**src/rtl/snn_aer_pkg.sv**
```systemverilog
// Shared types and defaults for the AER spike output stage.
//   aer_state_t     : 4-phase handshake controller states
//   AER_ADDR_BITS   : default event address width (pixel index)
//   AER_SYNC_STAGES : default depth of the AEROUT_ACK synchronizer
package snn_aer_pkg;

  localparam int unsigned AER_ADDR_BITS   = 8;
  localparam int unsigned AER_SYNC_STAGES = 2;

  typedef enum logic [1:0] {
    IDLE    = 2'd0,
    REQ     = 2'd1,
    ACK_LOW = 2'd2
  } aer_state_t;

endpackage

```
**src/rtl/aer_event_fifo.sv**
```systemverilog
// Synchronous FIFO that buffers sorted pixel indices ahead of the AER transmitter.
// Depth must be a power of two so the read/write pointers wrap for free.
// A push to a full FIFO is accepted when a pop happens in the same cycle.
// Ports:
//   CLK, RST : clock, asynchronous active-high reset
//   push     : write wdata this cycle (ignored when full and not popping)
//   pop      : remove the head entry this cycle (ignored when empty)
//   wdata    : entry to write
//   head     : current head entry
//   count    : number of stored entries (0..DEPTH)
//   full     : count == DEPTH
//   empty    : count == 0
module aer_event_fifo #(
  parameter int unsigned WIDTH = 8,
  parameter int unsigned DEPTH = 4
) (
  input  logic                     CLK,
  input  logic                     RST,
  input  logic                     push,
  input  logic                     pop,
  input  logic [WIDTH-1:0]         wdata,
  output logic [WIDTH-1:0]         head,
  output logic [$clog2(DEPTH):0]   count,
  output logic                     full,
  output logic                     empty
);

  localparam int unsigned PtrW = $clog2(DEPTH);
  localparam int unsigned CntW = PtrW + 1;

  logic [WIDTH-1:0] mem_q [DEPTH];
  logic [PtrW-1:0]  wr_ptr_q, wr_ptr_d;
  logic [PtrW-1:0]  rd_ptr_q, rd_ptr_d;
  logic [CntW-1:0]  count_q, count_d;
  logic             do_push;
  logic             do_pop;

  assign full  = (count_q == CntW'(DEPTH));
  assign empty = (count_q == '0);
  assign count = count_q;
  assign head  = mem_q[rd_ptr_q];

  // "Full" is judged after the pop, so a simultaneous pop frees the slot.
  assign do_pop  = pop && !empty;
  assign do_push = push && (!full || do_pop);

  always_comb begin
    wr_ptr_d = wr_ptr_q;
    rd_ptr_d = rd_ptr_q;
    count_d  = count_q;
    if (do_push) begin
      wr_ptr_d = wr_ptr_q + PtrW'(1);
    end
    if (do_pop) begin
      rd_ptr_d = rd_ptr_q + PtrW'(1);
    end
    unique case ({do_push, do_pop})
      2'b10:   count_d = count_q + CntW'(1);
      2'b01:   count_d = count_q - CntW'(1);
      default: count_d = count_q;
    endcase
  end

  always_ff @(posedge CLK or posedge RST) begin
    if (RST) begin
      wr_ptr_q <= '0;
      rd_ptr_q <= '0;
      count_q  <= '0;
    end else begin
      wr_ptr_q <= wr_ptr_d;
      rd_ptr_q <= rd_ptr_d;
      count_q  <= count_d;
    end
  end

  // Storage needs no reset: entries are only read once count marks them valid.
  always_ff @(posedge CLK) begin
    if (do_push) begin
      mem_q[wr_ptr_q] <= wdata;
    end
  end

endmodule

```
**src/rtl/aer_spike_out.sv**
```systemverilog
// AER spike output stage: buffers sorted pixel indices from the intensity sorter
// and sends each one to the SNN core with a 4-phase REQ/ACK handshake.
// Ports:
//   CLK, RST    : clock (rising edge), asynchronous active-high reset
//   EVT_VALID   : sorter presents an index this cycle
//   EVT_ADDR    : index to transmit
//   NEW_IMAGE   : one-cycle pulse, restarts the per-image sent count
//   CTRL_BUSY   : back-pressure to the sorter
//   AEROUT_ADDR : AER address bus, stable while a handshake is in flight
//   AEROUT_REQ  : AER request
//   AEROUT_ACK  : AER acknowledge, asynchronous to CLK
//   IMAGE_SENT  : IMAGE_SIZE events handshaken since the last NEW_IMAGE
//   OVERFLOW    : sticky, an event arrived while the FIFO was full
module aer_spike_out
  import snn_aer_pkg::*;
#(
  parameter int unsigned ADDR_BITS   = AER_ADDR_BITS,
  parameter int unsigned FIFO_DEPTH  = 4,
  parameter int unsigned SYNC_STAGES = AER_SYNC_STAGES,
  parameter int unsigned IMAGE_SIZE  = 5
) (
  input  logic                 CLK,
  input  logic                 RST,
  input  logic                 EVT_VALID,
  input  logic [ADDR_BITS-1:0] EVT_ADDR,
  input  logic                 NEW_IMAGE,
  output logic                 CTRL_BUSY,
  output logic [ADDR_BITS-1:0] AEROUT_ADDR,
  output logic                 AEROUT_REQ,
  input  logic                 AEROUT_ACK,
  output logic                 IMAGE_SENT,
  output logic                 OVERFLOW
);

  localparam int unsigned CntW  = $clog2(FIFO_DEPTH) + 1;
  localparam int unsigned SentW = $clog2(IMAGE_SIZE + 1);

  // FIFO
  logic [ADDR_BITS-1:0] fifo_head;
  logic [CntW-1:0]      fifo_count;
  logic                 fifo_full;
  logic                 fifo_empty;
  logic                 fifo_pop;

  aer_event_fifo #(
    .WIDTH (ADDR_BITS),
    .DEPTH (FIFO_DEPTH)
  ) u_fifo (
    .CLK   (CLK),
    .RST   (RST),
    .push  (EVT_VALID),
    .pop   (fifo_pop),
    .wdata (EVT_ADDR),
    .head  (fifo_head),
    .count (fifo_count),
    .full  (fifo_full),
    .empty (fifo_empty)
  );

  // One slot of margin: the sorter's valid is registered and lags its view of BUSY.
  assign CTRL_BUSY = (fifo_count >= CntW'(FIFO_DEPTH - 1));

  // ACK synchronizer
  logic [SYNC_STAGES-1:0] ack_sync_q;
  logic                   ack_s;

  always_ff @(posedge CLK or posedge RST) begin
    if (RST) begin
      ack_sync_q <= '0;
    end else begin
      ack_sync_q[0] <= AEROUT_ACK;
      for (int i = 1; i < SYNC_STAGES; i++) begin
        ack_sync_q[i] <= ack_sync_q[i-1];
      end
    end
  end

  assign ack_s = ack_sync_q[SYNC_STAGES-1];

  // Handshake FSM
  aer_state_t           state_q, state_d;
  logic                 req_q, req_d;
  logic [ADDR_BITS-1:0] addr_q, addr_d;
  logic                 hs_done;

  always_comb begin
    state_d  = state_q;
    req_d    = req_q;
    addr_d   = addr_q;
    fifo_pop = 1'b0;
    hs_done  = 1'b0;
    unique case (state_q)
      IDLE: begin
        // Waiting for ack_s low keeps a late ACK from being taken for the next event.
        if (!fifo_empty && !ack_s) begin
          addr_d   = fifo_head;
          fifo_pop = 1'b1;
          req_d    = 1'b1;
          state_d  = REQ;
        end
      end
      REQ: begin
        if (ack_s) begin
          req_d   = 1'b0;
          state_d = ACK_LOW;
        end
      end
      ACK_LOW: begin
        if (!ack_s) begin
          hs_done = 1'b1;
          state_d = IDLE;
        end
      end
      default: begin
        req_d   = 1'b0;
        state_d = IDLE;
      end
    endcase
  end

  always_ff @(posedge CLK or posedge RST) begin
    if (RST) begin
      state_q <= IDLE;
      req_q   <= 1'b0;
      addr_q  <= '0;
    end else begin
      state_q <= state_d;
      req_q   <= req_d;
      addr_q  <= addr_d;
    end
  end

  assign AEROUT_REQ  = req_q;
  assign AEROUT_ADDR = addr_q;

  // Per-image sent counter and sticky overflow
  logic [SentW-1:0] sent_q, sent_d;
  logic             ovf_q, ovf_d;

  always_comb begin
    sent_d = sent_q;
    // NEW_IMAGE takes priority over a completion landing in the same cycle.
    if (NEW_IMAGE) begin
      sent_d = '0;
    end else if (hs_done && (sent_q != SentW'(IMAGE_SIZE))) begin
      sent_d = sent_q + SentW'(1);
    end
  end

  // A pop in the same cycle makes room, so only an unrelieved full drops the event.
  assign ovf_d = ovf_q | (EVT_VALID && fifo_full && !fifo_pop);

  always_ff @(posedge CLK or posedge RST) begin
    if (RST) begin
      sent_q <= '0;
      ovf_q  <= 1'b0;
    end else begin
      sent_q <= sent_d;
      ovf_q  <= ovf_d;
    end
  end

  assign IMAGE_SENT = (sent_q == SentW'(IMAGE_SIZE));
  assign OVERFLOW   = ovf_q;

endmodule

```
**config.mk**
```make
export PLATFORM = asap7
export DESIGN_NAME = aer_spike_out
export DESIGN_NICKNAME = d
export VERILOG_FILES = /design/src/rtl/snn_aer_pkg.sv /design/src/rtl/aer_event_fifo.sv /design/src/rtl/aer_spike_out.sv
export SDC_FILE = /design/constraint.sdc
export NUM_CORES = 1
export LEC_CHECK = 0
export BUFFER_PORTS_ARGS = -buffer_cell BUFx2_ASAP7_75t_R
export CELL_PAD_IN_SITES_DETAIL_PLACEMENT = 1
export CELL_PAD_IN_SITES_GLOBAL_PLACEMENT = 1
export CORE_ASPECT_RATIO = 2
export CORE_UTILIZATION = 34
export CORNER = TC
export CTS_BUF_LIST = BUFx4_ASAP7_75t_R BUFx8_ASAP7_75t_R BUFx16f_ASAP7_75t_R
export DETAILED_ROUTE_END_ITERATION = 16
export GPL_TIMING_DRIVEN = 0
export HOLD_SLACK_MARGIN = 15.0
export PLACE_DENSITY_LB_ADDON = 0.1
export SETUP_SLACK_MARGIN = 40.0
export SYNTH_ARGS = -nofsm -noshare
export SYNTH_HDL_FRONTEND = slang
export SYNTH_SLANG_ARGS = --single-unit
```
**constraint.sdc**
```tcl
# times in ps, capacitances in fF
create_clock -name CLK -period 270 [get_ports CLK]
set_clock_uncertainty 5 [all_clocks]
set_input_delay 27 -clock CLK [delete_from_list [all_inputs] [get_ports CLK]]
set_output_delay 27 -clock CLK [all_outputs]
set_load 2 [all_outputs]
```
==> Flow_metrics.wiki <==
{| class="wikitable"
! Metric !! Value
|-
| Logic depth of the worst register-to-register path || 7
|-
| Clock slew at reported path FFs || 34 ps
|-
| Post-synthesis register bit count || 56
|-
| Number of standard cells after synthesis || 293
|-
| Ant. Diodes || 0
|-
| Maximum number of buffers from clock root to sink || 2
|-
| Wire length of the first global-routing pass || 1310 um
|-
| Startpoint of the worst register-to-register path || ack_sync_q[1]
|-
| Fin Setup TNS || 0 ps
|-
| Via density || 5.54
|-
| Start point of the critical path || ack_sync_q[1]
|-
| Final-report setup violation count || 0
|-
| Worst max-slew margin expressed relative to the limit || 35.3%
|-
| Die area || 166 um2
|-
| Worst r2r dst || u_fifo.mem_q[2][7]
|-
| Total gr overflow || 0
|-
| Half-perimeter wire length after placement || 564 um
|-
| Final Slew Violations || 0
|-
| Max Fanout on Critical Path || 7
|-
| Post-layout nets || 415
|-
| Kind of end point of the critical path || register
|-
| Data required time at the worst endpoint || 323 ps
|-
| Type of origin of the critical path || register
|-
| Via count of the first global-routing pass || 2,709
|-
| Average wire length per cell after detail routing || 1.58 um
|-
| Count of vias placed by the detailed router || 2,853
|-
| Largest net degree at the start of global routing || 25
|-
| Die height || 17.2 um
|-
| Initial detailed-routing violation count || 61
|-
| Post-Syn Area per Cell || 0.135 um2
|-
| CTS buffer count || 5
|-
| Maximum clock frequency || 4040 MHz
|-
| Final wirelength || 815 um
|-
| FF-to-FF setup slack || 23 ps
|-
| Remaining DRCs || 0
|-
| Netlist cell types || 30
|-
| Final GP Congestion || 0.524
|-
| Leakage dissipation || 41.8 nW
|-
| Clock latency of the later-clocked register in the worst-skew pair || 61 ps
|-
| Peak VDD IR || 5.13 mV
|-
| TritonCTS clock tree || done
|-
| Tcrit/Tclk final || 91.7%
|-
| Proportion of synthesized chip area in sequential cells || 46.7%
|-
| Crit-path max cell delay || 65 ps
|-
| Number of routed nets with antenna violations || 0
|-
| Cell area after synthesis || 39.4 um2
|-
| Area added between synthesis and finish || 32.3%
|-
| Cell with the largest stage delay on the worst path || DFFASRHQNx1_ASAP7_75t_R
|-
| H-tree depth || 2
|-
| Destination of the worst hold path || u_fifo.mem_q[0][1]
|-
| Worst hold slack || 17.2 ps
|-
| Actual transition at the worst max-transition pin || 207 ps
|-
| Number of warnings issued by yosys || 1
|-
| Top delay family on crit path || simple AND/OR/NAND/NOR gates
|-
| Port Buf Inserts || 23
|-
| Critical path buffers and inverters || 3
|-
| Fraction of final layout cells with drive strength greater than 1 || 43.9%
|-
| Root buffer cell || BUFx4_ASAP7_75t_R
|-
| Cell-by-cell listing of the critical path || BUFx6f > AND3x4 > OR4x1 > BUFx6f > BUFx6f > AND3x1 > AO21x1
|-
| Setup repair after global routing missed its margin || yes
|-
| Total global routing track utilization || 6.21%
|-
| X dimension of the die || 9.62 um
|-
| Min-delay worst type || in2reg
|-
| Initial Utilization || 34.5%
|-
| Detailed Routing Iterations Pass 1 || 3
|-
| Clock Sinks || 56
|-
| Kind of critical path || reg2reg
|-
| Shortest clock period the worst path allows after layout || 247 ps
|-
| Arrival @ worst endpoint || 301 ps
|-
| Floorplan row count || 56
|-
| Most frequent cell on the critical path || BUFx6f_ASAP7_75t_R
|-
| Start point of the worst min-delay path || EVT_ADDR[1]
|-
| Max-cap check violation count || 0
|-
| Number of hold violations in the final report || 0
|-
| Power density of the placed cells || 26,100 nW/um2
|-
| Placeable core area || 114 um2
|-
| I/O pin count || 25
|-
| Result of the run || complete, no violations
|-
| Cells on Worst Hold Path || 4
|}
[cell usage after synthesis]
| master | n | area, um2 |
|---|---|---|
| AO21x2_ASAP7_75t_R | 10 | 1.02 |
| DFFHQNx1_ASAP7_75t_R | 32 | 9.33 |
| XNOR2x2_ASAP7_75t_R | 5 | 0.802 |
| AND4x1_ASAP7_75t_R | 1 | 0.102 |
| BUFx2_ASAP7_75t_R | 12 | 0.875 |
| AO31x2_ASAP7_75t_R | 1 | 0.233 |
| AOI21x1_ASAP7_75t_R | 3 | 0.350 |
| OAI21x1_ASAP7_75t_R | 2 | 0.233 |
| BUFx6f_ASAP7_75t_R | 4 | 0.583 |
| AO21x1_ASAP7_75t_R | 15 | 1.31 |
| OA211x2_ASAP7_75t_R | 17 | 1.98 |
| DFFASRHQNx1_ASAP7_75t_R | 24 | 9.10 |
| BUFx12f_ASAP7_75t_R | 1 | 0.262 |
| OA21x2_ASAP7_75t_R | 27 | 2.76 |
| AND2x2_ASAP7_75t_R | 2 | 0.175 |
| OR4x1_ASAP7_75t_R | 3 | 0.306 |
| TIEHIx1_ASAP7_75t_R | 1 | 0.0437 |
| NOR2x1_ASAP7_75t_R | 6 | 0.525 |
| BUFx3_ASAP7_75t_R | 1 | 0.0875 |
| INVx1_ASAP7_75t_R | 47 | 2.06 |
| XNOR2x1_ASAP7_75t_R | 1 | 0.175 |
| AND3x2_ASAP7_75t_R | 1 | 0.102 |
| NAND3x1_ASAP7_75t_R | 2 | 0.321 |
| AND3x1_ASAP7_75t_R | 25 | 2.19 |
| NAND2x1_ASAP7_75t_R | 26 | 2.27 |
| OR5x1_ASAP7_75t_R | 1 | 0.117 |
| OR3x1_ASAP7_75t_R | 19 | 1.66 |
| NAND2x2_ASAP7_75t_R | 2 | 0.292 |
| INVx2_ASAP7_75t_R | 1 | 0.0583 |
| AO32x1_ASAP7_75t_R | 1 | 0.117 |
[layout make-up]
class                           instances  area (um2)
Fill cell                             788        62.1
Sequential cell                        56        18.4
Multi-Input combinational cell        170        17.5
Timing Repair Buffer                   79        6.53
Tap cell                              112        3.27
Buffer                                 18        2.27
Inverter                               48        2.19
Tie cell                               24        1.05
Clock buffer                            6       0.831
Clock inverter                          2       0.146
[timing repair]
item	in CTS	in global routing
cloned	1	1
pin swaps	6	20
hold endpoints to repair	64	0
setup buffers	15	12
endpoints found under the setup margin	47	38
resized for setup	16	15
hold buffers	27	0
[cell families after synthesis]
group                     share of synthesized area (%)
other                                             0.111
AOI/OAI and AO/OA                                  20.3
DFF                                                46.7
and+or+nand+nor                                    20.4
xor gates and xnor gates                           2.48
buffers and inverters                              9.94
[flip-flops by register name, indices dropped and copies added (netlist names)]
name and count:
ack_sync_q 2, AEROUT_REQ 1, u_fifo.count 3, OVERFLOW 1, AEROUT_ADDR 8, sent_q 3, u_fifo.mem_q 32, u_fifo.rd_ptr_q 2
state_q 2, u_fifo.wr_ptr_q 2
[stage by stage]
step | setup slack [ps] | util (%) | total power [mW] | instances | instance area, um2
final | 22.5 | 45.7 | 1.36 | 515 | 52.2
after global routing | 17.0 | 45.7 | 1.42 | 515 | 52.2
after CTS | 20.8 | 44.2 | 1.32 | 502 | 50.5
after floorplan | 26.7 | - | 1.02 | 316 | 40.7
after detailed placement | 11.7 | 39.9 | 1.11 | 451 | 45.7
after global placement | 12.7 | 39.9 | 1.10 | 451 | 45.7
[cell usage in the layout (no fill, tap or decap), types with 2 or more instances in the layout]
master                   netlist  layout
DFFHQNx1_ASAP7_75t_R          32      32
TIEHIx1_ASAP7_75t_R            1      24
BUFx6f_ASAP7_75t_R             4      14
OR3x1_ASAP7_75t_R             19      19
OA211x2_ASAP7_75t_R           17      17
NAND2x1_ASAP7_75t_R           26      26
AND2x2_ASAP7_75t_R             2       2
XNOR2x2_ASAP7_75t_R            5       5
NOR2x1_ASAP7_75t_R             6       5
AND3x1_ASAP7_75t_R            25      23
BUFx4_ASAP7_75t_R              0       5
BUFx2_ASAP7_75t_R             12      52
INVx1_ASAP7_75t_R             47      45
INVx2_ASAP7_75t_R              1       2
AO21x1_ASAP7_75t_R            15      15
DFFASRHQNx1_ASAP7_75t_R       24      24
OR4x1_ASAP7_75t_R              3       3
NAND2x2_ASAP7_75t_R            2       2
OAI21x1_ASAP7_75t_R            2       2
INVx3_ASAP7_75t_R              0       2
AND3x4_ASAP7_75t_R             0       2
BUFx4f_ASAP7_75t_R             0       3
AO21x2_ASAP7_75t_R            10      10
AOI21x1_ASAP7_75t_R            3       3
OA21x2_ASAP7_75t_R            27      27
BUFx3_ASAP7_75t_R              1      27
[worst min-delay path, delay by kind of cell]
family	cells	cell delay, ps
buf+inv	3	54
compound gates	1	23
[worst max-delay path by stage]
stage / to / cells after the start
after CTS: u_fifo.mem_q[2][4] / 6
after global routing: u_fifo.mem_q[1][2] / 7
final: u_fifo.mem_q[2][7] / 7
after floorplan: u_fifo.mem_q[1][0] / 7
after global placement: u_fifo.mem_q[2][4] / 6
after detailed placement: u_fifo.mem_q[2][5] / 6
[routing by layer]
layer / GRT usage, % / vias to the layer above / wire length (um)
M3: 13.1 / 63 / 431
M5: 2.07 / 0 / 21
M4: 1.58 / 18 / 34
M2: 13.4 / 1616 / 327
M6: 0 / 0 / 0
M7: 0 / - / 0
M1: - / 1156 / -
[power breakdown]
group          internal [mW]  switching (mW)
sequential             0.430          0.0576
clock                 0.0620          0.0826
combinational          0.409           0.323
total                  0.900           0.464
(Power assumes the default switching activity.)
